**src/rtl/mem_arbiter.sv**
```systemverilog
// Shares the single-port memory between fetch and load/store: 0-cycle grant, 1-cycle routed response.
// Load/store has priority; fetch overrides it after STARVE_MAX denied cycles; flush kills fetch grants and responses.
module mem_arbiter #(
  parameter int AW         = 32,
  parameter int STARVE_MAX = 4
) (
  input  logic          clk,
  input  logic          rst,
  input  logic          if_req,
  input  logic [AW-1:0] if_addr,
  input  logic          if_flush,
  output logic          if_gnt,
  output logic          if_rvalid,
  output logic [31:0]   if_rdata,
  input  logic          ls_req,
  input  logic          ls_we,
  input  logic [AW-1:0] ls_addr,
  input  logic [31:0]   ls_wdata,
  input  logic [3:0]    ls_wstrb,
  output logic          ls_gnt,
  output logic          ls_rvalid,
  output logic [31:0]   ls_rdata,
  output logic          mem_en,
  output logic          mem_we,
  output logic [AW-1:0] mem_addr,
  output logic [31:0]   mem_wdata,
  output logic [3:0]    mem_wstrb,
  input  logic [31:0]   mem_rdata
);

  localparam int CW = $clog2(STARVE_MAX + 1);
  localparam logic [CW-1:0] STARVE_LIM = CW'(STARVE_MAX);

  logic [CW-1:0] starve_q, starve_d;
  logic          pend_q, pend_d;
  logic          own_q, own_d;
  logic          if_ok;
  logic          gnt_if, gnt_ls;

  // Grants are suppressed during reset so nothing reaches the memory or the state.
  always_comb begin
    if_ok  = if_req & ~if_flush;
    gnt_if = 1'b0;
    gnt_ls = 1'b0;
    if (!rst) begin
      if (if_ok && starve_q == STARVE_LIM) gnt_if = 1'b1;
      else if (ls_req)                     gnt_ls = 1'b1;
      else if (if_ok)                      gnt_if = 1'b1;
    end
  end

  always_comb begin
    mem_en    = gnt_if | gnt_ls;
    mem_we    = 1'b0;
    mem_addr  = '0;
    mem_wdata = '0;
    mem_wstrb = '0;
    if (gnt_ls) begin
      mem_we    = ls_we;
      mem_addr  = ls_addr;
      mem_wdata = ls_wdata;
      mem_wstrb = ls_we ? ls_wstrb : 4'b0000;
    end else if (gnt_if) begin
      mem_addr = if_addr;
    end
  end

  always_comb begin
    starve_d = starve_q;
    if (gnt_if || !if_req || if_flush) starve_d = '0;
    else if (starve_q != STARVE_LIM)   starve_d = starve_q + CW'(1);
    pend_d = gnt_if | gnt_ls;
    own_d  = gnt_ls;
  end

  always_ff @(posedge clk) begin
    if (rst) begin
      starve_q <= '0;
      pend_q   <= 1'b0;
      own_q    <= 1'b0;
    end else begin
      starve_q <= starve_d;
      pend_q   <= pend_d;
      own_q    <= own_d;
    end
  end

  assign if_gnt    = gnt_if;
  assign ls_gnt    = gnt_ls;
  // A fetch response due in a flush cycle belongs to a dead instruction stream.
  assign if_rvalid = pend_q & ~own_q & ~if_flush & ~rst;
  assign ls_rvalid = pend_q & own_q & ~rst;
  assign if_rdata  = if_rvalid ? mem_rdata : 32'h0;
  assign ls_rdata  = ls_rvalid ? mem_rdata : 32'h0;

endmodule

```
**config.mk**
```make
export PLATFORM = asap7
export DESIGN_NAME = mem_arbiter
export DESIGN_NICKNAME = d
export VERILOG_FILES = /design/src/rtl/mem_arbiter.sv
export SDC_FILE = /design/constraint.sdc
export NUM_CORES = 1
export LEC_CHECK = 0
export ABC_AREA = 1
export BUFFER_PORTS_ARGS = -buffer_cell BUFx2_ASAP7_75t_R
export CAP_MARGIN = 20
export CELL_PAD_IN_SITES_DETAIL_PLACEMENT = 0
export CELL_PAD_IN_SITES_GLOBAL_PLACEMENT = 1
export CORE_ASPECT_RATIO = 1.75
export CORE_UTILIZATION = 23
export CORNER = TC
export CTS_CLUSTER_SIZE = 30
export DETAILED_ROUTE_END_ITERATION = 8
export GPL_TIMING_DRIVEN = 0
export PLACE_DENSITY = 0.91
export SLEW_MARGIN = 0
export SYNTH_ARGS = -nofsm -noshare
export SYNTH_HDL_FRONTEND = slang
export SYNTH_SLANG_ARGS = --single-unit
```
**constraint.sdc**
```tcl
# times in ps, capacitances in fF
create_clock -name clk -period 240 [get_ports clk]
set_input_delay 24 -clock clk [delete_from_list [all_inputs] [get_ports clk]]
set_output_delay 24 -clock clk [all_outputs]
set_load 5 [all_outputs]
```
==> results of run 1 <==
metal layers:
| layer | global-route usage [%] | vias up |
|---|---|---|
| M1 | - | 1400 |
| M2 | 13.79 | 1710 |
| M3 | 18.72 | 307 |
| M4 | 3.657 | 136 |
| M5 | 3.420 | 0 |
| M6 | 0 | 0 |
| M7 | 0 | - |
worst paths after layout:
| check | start | end | slack (ps) |
|---|---|---|---|
| setup / recovery | starve_q[1]$_SDFFE_PP0P_ | mem_addr[9] | -62 |
| hold / removal | ls_req | pend_q$_SDFF_PP0_ | 14 |
| setup reg to reg | starve_q[1]$_SDFFE_PP0P_ | starve_q[2]$_SDFFE_PP0P_ | 50 |
| hold reg to reg | starve_q[2]$_SDFFE_PP0P_ | own_q$_SDFF_PP0_ | 77 |
critical path, cell delays in order, from the launching register on:
cell                  delay (ps)
DFFHQNx1_ASAP7_75t_R          51
BUFx6f_ASAP7_75t_R            22
NAND2x2_ASAP7_75t_R           11
NOR2x1_ASAP7_75t_R            18
AOI21x1_ASAP7_75t_R           25
BUFx6f_ASAP7_75t_R            32
BUFx12f_ASAP7_75t_R           25
NAND2x2_ASAP7_75t_R           11
NAND2x2_ASAP7_75t_R           11
BUFx6f_ASAP7_75t_R            20
sequential cells by signal (all words and copies together), names as in the netlist:
register / count
starve_q: 3
pend_q: 1
own_q: 1
area by class of cell:
class	instances	area, um2
Fill cell	560	54.18
Sequential cell	5	1.458
Multi-Input combinational cell	221	30.28
Buffer	18	2.843
Tap cell	110	3.208
Timing Repair Buffer	304	33.01
Clock buffer	4	0.3791
Inverter	12	0.5395
power by group through the flow:
stage | sequential [mW] | combinational, mW | clock, mW
3_5_place_dp | 0.0265 | 0.176 | 0
2_1_floorplan | 0.0264 | 0.100 | 0
6_report | 0.0259 | 0.240 | 0.0361
3_3_place_gp | 0.0264 | 0.174 | 0
5_1_grt | 0.0260 | 0.247 | 0.0375
4_1_cts | 0.0259 | 0.221 | 0.0361
kinds of logic (layout without fill, tap and decap cells):
logic type      after synthesis  count (layout)  synth area share, %
simple gates                214             214                81.94
buf+inv                      34             338                10.25
compound gates                6               6                2.289
xor+xnor                      1               1               0.5473
flops                         5               5                4.975
Yosys cell counts, types with 3 or more instances:
library cell           n  share of area [%]
AND2x2_ASAP7_75t_R    99                 30
INVx1_ASAP7_75t_R     11                1.6
BUFx4f_ASAP7_75t_R     5                2.0
BUFx2_ASAP7_75t_R      9                2.2
BUFx3_ASAP7_75t_R      3               0.90
NAND2x2_ASAP7_75t_R   42                 21
NOR2x1_ASAP7_75t_R     4                1.2
DFFHQNx1_ASAP7_75t_R   5                5.0
BUFx6f_ASAP7_75t_R     3                1.5
NAND3x1_ASAP7_75t_R   33                 18
NOR3x1_ASAP7_75t_R     5                2.7
NAND2x1_ASAP7_75t_R   28                8.4
what timing repair did:
| action | in CTS | in global routing |
|---|---|---|
| setup endpoints to repair | 131 | 136 |
| resized for setup | 404 | 119 |
| cloned | 7 | 3 |
| pin swaps | 24 | 45 |
| setup buffers | 13 | 10 |
through the flow:
| stage | cell area, um2 | std cells | util (%) |
|---|---|---|---|
| final | 71.72 | 674 | 56.97 |
| after global placement | 52.56 | 645 | 41.75 |
| after detailed placement | 52.56 | 645 | 41.75 |
| after CTS | 66.31 | 669 | 52.67 |
| after global routing | 71.72 | 674 | 56.97 |
| after floorplan | 29.31 | 260 | - |
placed cells by master (no fill, tap or decap), drive strengths merged, types with 2 or more instances in the layout:
cell and instances:
NAND2 70, DFFHQN 5, NOR3 5, NOR2 5
INV 12, OA21 2, AND2 99, OAI21 2
NAND3 33, AOI21 2, BUF 326
==> metrics.log, run 1 <==
INFO  metric outcome = complete, but fails checks
INFO  metric violated_checks = negative setup slack
INFO  metric power.total = 0.3020 mW
INFO  metric core_area = 125.9 um2
INFO  metric critPathMaxFanout = 7
INFO  metric drtAntennaViolNets = 0
INFO  metric clkSlewWorstSetupHoldPaths = 11 ps
INFO  metric setup_tns = -4560 ps
INFO  metric ctsHtreeMaxLevel = 1
INFO  metric share_seq_of_total_power = 8.6%
INFO  metric worst_hold_path.num_cells = 3
INFO  metric die_area = 178.3 um2
INFO  metric topRoutingLayerUsed = M5
INFO  metric drtIter0Drc = 34
INFO  metric initial_utilization = 23.28%
INFO  metric m3_length = 695 um
INFO  metric pwr-share-clk = 11.9%
INFO  metric antenna_cells = 0
INFO  metric drt-m2-wl = 402 um
INFO  metric worst_slack = -61.81 ps
INFO  metric timing_worst_setup_path_type = reg -> out
INFO  metric row_count = 55
INFO  metric share_of_post_route_cells_with_drive_strength_above_1 = 84.57%
INFO  metric crit_path_start_kind = register
INFO  metric tritoncts.num_buffers = 3
INFO  metric report.final.setup_viol = 130
INFO  metric p_sw_share = 42.34%
INFO  metric route.detailed.vias_per_inst = 5.272
INFO  metric finalWirelength = 1368 um
INFO  metric postSynthAreaPerCell = 0.1127 um2
INFO  metric syn_nets = 398
INFO  metric warning_count_from_the_yosys_run = 1
INFO  metric grt_first_pass_wirelength = 1892 um
INFO  metric clock.fmax = 3.313 GHz
INFO  metric share_comb_of_total_power = 79.5%
INFO  metric finalHoldViolCount = 0
INFO  metric final.setup_skew = 0.7131 ps
INFO  metric syn_to_final_growth = 144.7%
INFO  metric whs = 14.15 ps
INFO  metric tightestPinTransition = 69.35 ps
INFO  metric gr-usage-all-layers = 8.208%
INFO  metric worst-r2r-cell-count = 7
INFO  metric synth-seq-cells = 5
INFO  metric power_report.internal_total = 0.1740 mW
INFO  metric synthDistinctLibCells = 21
INFO  metric synthCells = 260
INFO  metric pre_cts_ws = -25.47 ps
INFO  metric power.ir.vdd_worst = 1503 uV
INFO  metric global_route_congestion_overflow_total = 0
INFO  metric critical_path.endpoint_type = output port
INFO  metric floorplan.io_pins = 276
INFO  metric power-per-cell-area = 4210 nW/um2
INFO  metric dp.final_hpwl = 1036 um
INFO  metric clock_tree.buffer_depth = 2
INFO  metric maxSlewHeadroom = 78.33%
INFO  metric timing.hold.worst.class = in -> reg
INFO  metric dieHeight = 16.93 um
INFO  metric cts.hold.buffers_added = 0
INFO  metric drcViolationCount = 0
INFO  metric syn_area = 29.31 um2
INFO  metric final_period_minus_worst_setup_slack = 301.8 ps
INFO  metric tritoncts = done
INFO  metric grt_max_degree = 11
INFO  metric tritoncts_num_sinks = 5
INFO  metric power.static_leakage = 105.4 nW
INFO  metric cp.required = 216 ps
INFO  metric routed-via-count = 3553
INFO  metric p_switching = 0.1279 mW
INFO  metric final_cycle_utilization_of_the_critical_path = 125.8%
INFO  metric cp_data_arrival_time = 278 ps
INFO  metric ys_seq_area_share = 4.975%
INFO  metric maxCapViolations = 0
INFO  metric amount_of_wire_on_m4_after_detailed_routing = 142 um
INFO  metric gpl.final_weighted_congestion = 0.5649
INFO  metric die_width = 10.53 um
INFO  metric number_of_global_route_vias_before_repair = 3769
INFO  metric detailedRoute.firstPassIterationCount = 3
INFO  metric buffer_ports.inserted = 275
INFO  metric clock_latency = 44 ps
INFO  metric wl_per_cell = 2.030 um
INFO  metric asyncSetResetFlopFracSynth = 0%
INFO  metric rsz0062_at_grt = true
INFO  metric synthFlopType = DFFHQNx1_ASAP7_75t_R
INFO  metric root_buffer = BUFx4_ASAP7_75t_R
INFO  metric final_nets = 703
INFO  metric slew_viol_final = 0
(Power assumes the default switching activity.)
==> run 2: changes to the inputs <==
--- a/config.mk
+++ b/config.mk
@@ -5,13 +5,12 @@
 export SDC_FILE = /design/constraint.sdc
 export NUM_CORES = 1
 export LEC_CHECK = 0
-export ABC_AREA = 1
 export BUFFER_PORTS_ARGS = -buffer_cell BUFx2_ASAP7_75t_R
 export CAP_MARGIN = 20
 export CELL_PAD_IN_SITES_DETAIL_PLACEMENT = 0
 export CELL_PAD_IN_SITES_GLOBAL_PLACEMENT = 1
 export CORE_ASPECT_RATIO = 1.75
-export CORE_UTILIZATION = 23
+export CORE_UTILIZATION = 17
 export CORNER = TC
 export CTS_CLUSTER_SIZE = 30
 export DETAILED_ROUTE_END_ITERATION = 8
==> metrics.log, run 2 <==
INFO  metric synthDistinctLibCells = 15
INFO  metric dieHeight = 16.14 um
INFO  metric wl_per_cell = 2.260 um
INFO  metric tritoncts = done
INFO  metric tritoncts_num_sinks = 5
INFO  metric violated_checks = negative setup slack
INFO  metric drtIter0Drc = 92
INFO  metric timing.hold.worst.class = in -> reg
INFO  metric final_nets = 632
INFO  metric grt_max_degree = 11
INFO  metric rsz0062_at_grt = true
INFO  metric pre_cts_ws = -38.17 ps
INFO  metric postSynthAreaPerCell = 0.1028 um2
INFO  metric grt_first_pass_wirelength = 1904 um
INFO  metric tightestPinTransition = 56.70 ps
INFO  metric root_buffer = BUFx4_ASAP7_75t_R
INFO  metric asyncSetResetFlopFracSynth = 0%
INFO  metric row_count = 52
INFO  metric power-per-cell-area = 4351 nW/um2
INFO  metric clkSlewWorstSetupHoldPaths = 12 ps
INFO  metric ys_seq_area_share = 7.508%
INFO  metric core_area = 113.0 um2
INFO  metric setup_tns = -4782 ps
INFO  metric synthFlopType = DFFHQNx1_ASAP7_75t_R
INFO  metric crit_path_start_kind = register
INFO  metric synthDominantAreaCellType = AND2x2_ASAP7_75t_R
INFO  metric routed-via-count = 3530
INFO  metric syn_area = 19.42 um2
INFO  metric gr-usage-all-layers = 9.124%
INFO  metric gpl.final_weighted_congestion = 0.5992
INFO  metric ctsHtreeMaxLevel = 1
INFO  metric m3_length = 643 um
INFO  metric final_period_minus_worst_setup_slack = 303.5 ps
INFO  metric clock_latency = 45 ps
INFO  metric drcViolationCount = 0
INFO  metric clock_tree.buffer_depth = 2
INFO  metric dp_cells = 568
INFO  metric flip_flop_count_of_the_largest_register_all_copies_and_words_added = 3
INFO  metric outcome = complete, but fails checks
INFO  metric cp.required = 216 ps
INFO  metric syn_to_final_growth = 200.1%
INFO  metric number_of_global_route_vias_before_repair = 3724
INFO  metric power.static_leakage = 90.88 nW
INFO  metric worst_slack = -63.46 ps
INFO  metric synthTopCellsByArea = AND2x2_ASAP7_75t_R (31%), AO33x2_ASAP7_75t_R (24%), AND3x1_ASAP7_75t_R (17%)
INFO  metric share_of_post_route_cells_with_drive_strength_above_1 = 89.66%
INFO  metric synth-seq-cells = 5
INFO  metric biggest_regs = starve_q (3), own_q (1), pend_q (1)
INFO  metric netlist_top_cells_count = AND2x2_ASAP7_75t_R (68), AND3x1_ASAP7_75t_R (37), AO33x2_ASAP7_75t_R (32)
INFO  metric floorplan.io_pins = 276
INFO  metric finalWirelength = 1349 um
INFO  metric tritoncts.num_buffers = 3
INFO  metric post-synth-top-count-cell = AND2x2_ASAP7_75t_R
INFO  metric power.total = 0.2536 mW
INFO  metric maxSlewHeadroom = 82.28%
INFO  metric drtAntennaViolNets = 0
INFO  metric cp_data_arrival_time = 279 ps
INFO  metric initial_utilization = 17.19%
INFO  metric critical_path.endpoint_type = output port
INFO  metric antenna_cells = 0
INFO  metric buffer_ports.inserted = 275
INFO  metric die_area = 162.7 um2
INFO  metric route.detailed.vias_per_inst = 5.913
INFO  metric top_register = starve_q
INFO  metric critPathMaxFanout = 7
INFO  metric synthCells = 189
INFO  metric layout.cells.most_common = BUFx2_ASAP7_75t_R
INFO  metric timing_worst_setup_path_type = reg -> out
INFO  metric drt-m2-wl = 395 um
INFO  metric postLayoutCellArea = 58.28 um2
INFO  metric clock.fmax = 3.295 GHz
INFO  metric maxCapViolations = 0
INFO  metric slew_viol_final = 0
INFO  metric amount_of_wire_on_m4_after_detailed_routing = 172 um
INFO  metric warning_count_from_the_yosys_run = 1
INFO  metric most-common-layout-cells = BUFx2_ASAP7_75t_R (153), BUFx6f_ASAP7_75t_R (125), AND2x4_ASAP7_75t_R (63)
INFO  metric post_place_cell_area = 42.50 um2
INFO  metric finalNonFillerCells = 597
INFO  metric finalHoldViolCount = 0
INFO  metric die_width = 10.08 um
INFO  metric syn_nets = 327
INFO  metric power.ir.vdd_worst = 1287 uV
INFO  metric final.setup_skew = 1.444 ps
INFO  metric dp.final_hpwl = 994.7 um
INFO  metric detailedRoute.firstPassIterationCount = 4
INFO  metric report.final.setup_viol = 129
INFO  metric final_cycle_utilization_of_the_critical_path = 126.4%
INFO  metric global_route_congestion_overflow_total = 0
INFO  metric synth.top_cell.area_share = 30.63%
-- run 2: where the power goes --
group	internal (mW)	switching, mW
sequential	0.0256	0.000399
clock	0.0263	0.0105
combinational	0.102	0.0883
total	0.154	0.0992
-- run 2: metrics by stage --
stage	hold WS [ps]	util, %
after floorplan	42.45	-
after global placement	64.98	37.62
after detailed placement	66.48	37.62
after CTS	18.20	49.12
after global routing	18.93	51.59
final	17.72	51.59
-- run 2: cell families (layout without fill, tap and decap cells) --
| group | Yosys count | after routing | synth area share [%] |
|---|---|---|---|
| AND/OR/NAND/NOR | 116 | 118 | 53.15 |
| flip-flops | 5 | 5 | 7.508 |
| AO/OA/AOI/OAI | 35 | 35 | 25.75 |
| buffers and inverters | 32 | 334 | 12.76 |
| XOR/XNOR | 1 | 1 | 0.8258 |
-- run 2: final timing paths --
check,start,endpoint,slack [ps],cells past startpoint
setup / recovery,starve_q[1]$_SDFFE_PP0P_,mem_addr[24],-63,5
hold / removal,ls_req,starve_q[2]$_SDFFE_PP0P_,18,3
setup reg to reg,starve_q[1]$_SDFFE_PP0P_,own_q$_SDFF_PP0_,32,5
hold reg to reg,starve_q[0]$_SDFFE_PP0P_,starve_q[0]$_SDFFE_PP0P_,88,2
-- run 2: final cells by class --
class | instances | area (um2)
repair buffers | 298 | 30.55
clock buffers | 4 | 0.3791
multi-input cells | 154 | 19.61
flip-flops and latches | 5 | 1.487
plain buffers | 27 | 2.989
fillers | 567 | 54.69
well taps | 104 | 3.033
inverters | 5 | 0.2333
-- run 2: layer usage --
layer	track usage, %	share of wire [%]	up-vias
M1	-	-	1330
M6	0	0	0
M2	15.94	29	1683
M3	18.38	48	360
M7	0	0	-
M5	5.348	10	0
M4	5.006	13	157
-- run 2: worst max-delay path, cell delays in order, from the launching register on --
cell and delay [ps]:
DFFHQNx1_ASAP7_75t_R 62, NAND2x2_ASAP7_75t_R 14, OR4x2_ASAP7_75t_R 62, BUFx6f_ASAP7_75t_R 30
AO33x2_ASAP7_75t_R 41, BUFx6f_ASAP7_75t_R 21
-- run 2: what timing repair did --
action	in CTS	in global routing
pin swaps	69	15
endpoints found under the setup margin	131	134
gates cloned	11	4
setup buffers	9	1
resized for setup	407	49
hold buffers	0	0
==> run 3: changes to the inputs <==
--- a/config.mk
+++ b/config.mk
@@ -16,6 +16,7 @@
 export DETAILED_ROUTE_END_ITERATION = 8
 export GPL_TIMING_DRIVEN = 0
 export PLACE_DENSITY = 0.91
+export SKIP_CTS_REPAIR_TIMING = 1
 export SLEW_MARGIN = 0
 export SYNTH_ARGS = -nofsm -noshare
 export SYNTH_HDL_FRONTEND = slang
==> metrics.log, run 3 (synthesized netlist as in run 2, its figures left out) <==
INFO  metric drcViolationCount = 0
INFO  metric flip_flop_count_of_the_largest_register_all_copies_and_words_added = 3
INFO  metric power-per-cell-area = 4309 nW/um2
INFO  metric drtAntennaViolNets = 0
INFO  metric finalHoldViolCount = 0
INFO  metric die_area = 162.7 um2
INFO  metric maxCapViolations = 0
INFO  metric crit_path_start_kind = register
INFO  metric number_of_global_route_vias_before_repair = 3389
INFO  metric buffer_ports.inserted = 275
INFO  metric core_area = 113.0 um2
INFO  metric layout.cells.most_common = BUFx2_ASAP7_75t_R
INFO  metric power.total = 0.2547 mW
INFO  metric die_width = 10.08 um
INFO  metric tritoncts.num_buffers = 3
INFO  metric global_route_congestion_overflow_total = 0
INFO  metric final_period_minus_worst_setup_slack = 316.6 ps
INFO  metric timing_worst_setup_path_type = reg -> out
INFO  metric final.setup_skew = 1.303 ps
INFO  metric row_count = 52
INFO  metric power.ir.vdd_worst = 1272 uV
INFO  metric finalNonFillerCells = 606
INFO  metric cp_data_arrival_time = 293 ps
INFO  metric clock_tree.buffer_depth = 2
INFO  metric gr-usage-all-layers = 7.783%
INFO  metric critPathMaxFanout = 7
INFO  metric biggest_regs = starve_q (3), own_q (1), pend_q (1)
INFO  metric drtIter0Drc = 85
INFO  metric post_place_cell_area = 42.50 um2
INFO  metric grt_first_pass_wirelength = 1654 um
INFO  metric syn_to_final_growth = 204.3%
INFO  metric timing.hold.worst.class = in -> reg
INFO  metric floorplan.io_pins = 276
INFO  metric tritoncts_num_sinks = 5
INFO  metric tightestPinTransition = 59.99 ps
INFO  metric report.final.setup_viol = 133
INFO  metric rsz0062_at_grt = true
INFO  metric clkSlewWorstSetupHoldPaths = 12 ps
INFO  metric dp.final_hpwl = 994.7 um
INFO  metric grt_max_degree = 11
INFO  metric route.detailed.vias_per_inst = 5.875
INFO  metric routed-via-count = 3560
INFO  metric gpl.final_weighted_congestion = 0.5992
INFO  metric clock.fmax = 3.158 GHz
INFO  metric wl_per_cell = 2.186 um
INFO  metric postLayoutCoreUtil = 52.32%
INFO  metric violated_checks = negative setup slack
INFO  metric filler_instances = 550
INFO  metric critical_path.endpoint_type = output port
INFO  metric postLayoutCellArea = 59.11 um2
INFO  metric initial_utilization = 17.19%
INFO  metric ctsHtreeMaxLevel = 1
INFO  metric clock_latency = 45 ps
INFO  metric root_buffer = BUFx4_ASAP7_75t_R
INFO  metric final_cycle_utilization_of_the_critical_path = 131.9%
INFO  metric maxSlewHeadroom = 81.25%
INFO  metric most-common-layout-cells = BUFx2_ASAP7_75t_R (183), BUFx6f_ASAP7_75t_R (120), AND2x4_ASAP7_75t_R (61)
INFO  metric top_register = starve_q
INFO  metric share_of_post_route_cells_with_drive_strength_above_1 = 89.24%
INFO  metric detailedRoute.firstPassIterationCount = 4
INFO  metric dp_cells = 568
INFO  metric slew_viol_final = 0
INFO  metric finalWirelength = 1325 um
INFO  metric final_nets = 641
INFO  metric worst_slack = -76.62 ps
INFO  metric tritoncts = done
INFO  metric dieHeight = 16.14 um
INFO  metric outcome = complete, but fails checks
INFO  metric power.static_leakage = 92.84 nW
INFO  metric cp.required = 216 ps
INFO  metric pre_cts_ws = -38.17 ps
INFO  metric antenna_cells = 0
-- run 3: cell count changes in the layout (fill, tap and decap cells not counted), sizes merged --
cell / previous run / this run
BUF: 329 / 339
AND3: 38 / 37
-- run 3: stage by stage --
stage | hold slack, ps | TNS, ps
5_1_grt | 19.16 | -7094
3_5_place_dp | 66.48 | -2069
6_report | 18.45 | -5951
3_3_place_gp | 64.98 | -1912
4_1_cts | 18.80 | -7288
2_1_floorplan | 42.45 | -163.6
-- run 3: layout make-up --
| type | instances | area [um2] | share of cell area, % |
|---|---|---|---|
| repair buffers | 308 | 31.51 | 53.31 |
| multi-input cells | 153 | 19.27 | 32.61 |
| plain buffers | 27 | 3.222 | 5.451 |
| well taps | 104 | 3.033 | 5.131 |
| flip-flops and latches | 5 | 1.473 | 2.491 |
| clock buffers | 4 | 0.3791 | 0.6413 |
| inverters | 5 | 0.2187 | 0.3700 |
-- run 3: per-layer routing --
layer | GRT usage (%) | wire length [um] | vias to the layer above
M7 | 0 | 0 | -
M6 | 0 | 0 | 0
M5 | 4.921 | 124 | 0
M4 | 5.133 | 173 | 161
M3 | 14.72 | 624 | 362
M2 | 13.67 | 402 | 1691
M1 | - | - | 1346
-- run 3: path summary, 6_finish.rpt --
kind                       startpoint                  endpoint  cells after the start  slack [ps]
max          starve_q[1]$_SDFFE_PP0P_              mem_addr[23]                      5         -77
min                            ls_req  starve_q[0]$_SDFFE_PP0P_                      3          18
min reg2reg  starve_q[2]$_SDFFE_PP0P_  starve_q[2]$_SDFFE_PP0P_                      2          83
max reg2reg  starve_q[1]$_SDFFE_PP0P_          own_q$_SDFF_PP0_                      5          25
-- run 3: critical path, cell delays in order (launching register included) --
cell and delay [ps]:
DFFHQNx1_ASAP7_75t_R 67, NAND2x2_ASAP7_75t_R 17, OR4x2_ASAP7_75t_R 67, BUFx6f_ASAP7_75t_R 30
AO33x2_ASAP7_75t_R 41, BUFx6f_ASAP7_75t_R 21
-- run 3: power by group --
group	leakage, nW	internal [mW]	switching [mW]	total (mW)
clock network	0.426	0.0262	0.0104	0.0366
logic	91.2	0.103	0.0885	0.192
registers	1.17	0.0256	0.000435	0.0260
total	92.8	0.155	0.0993	0.255
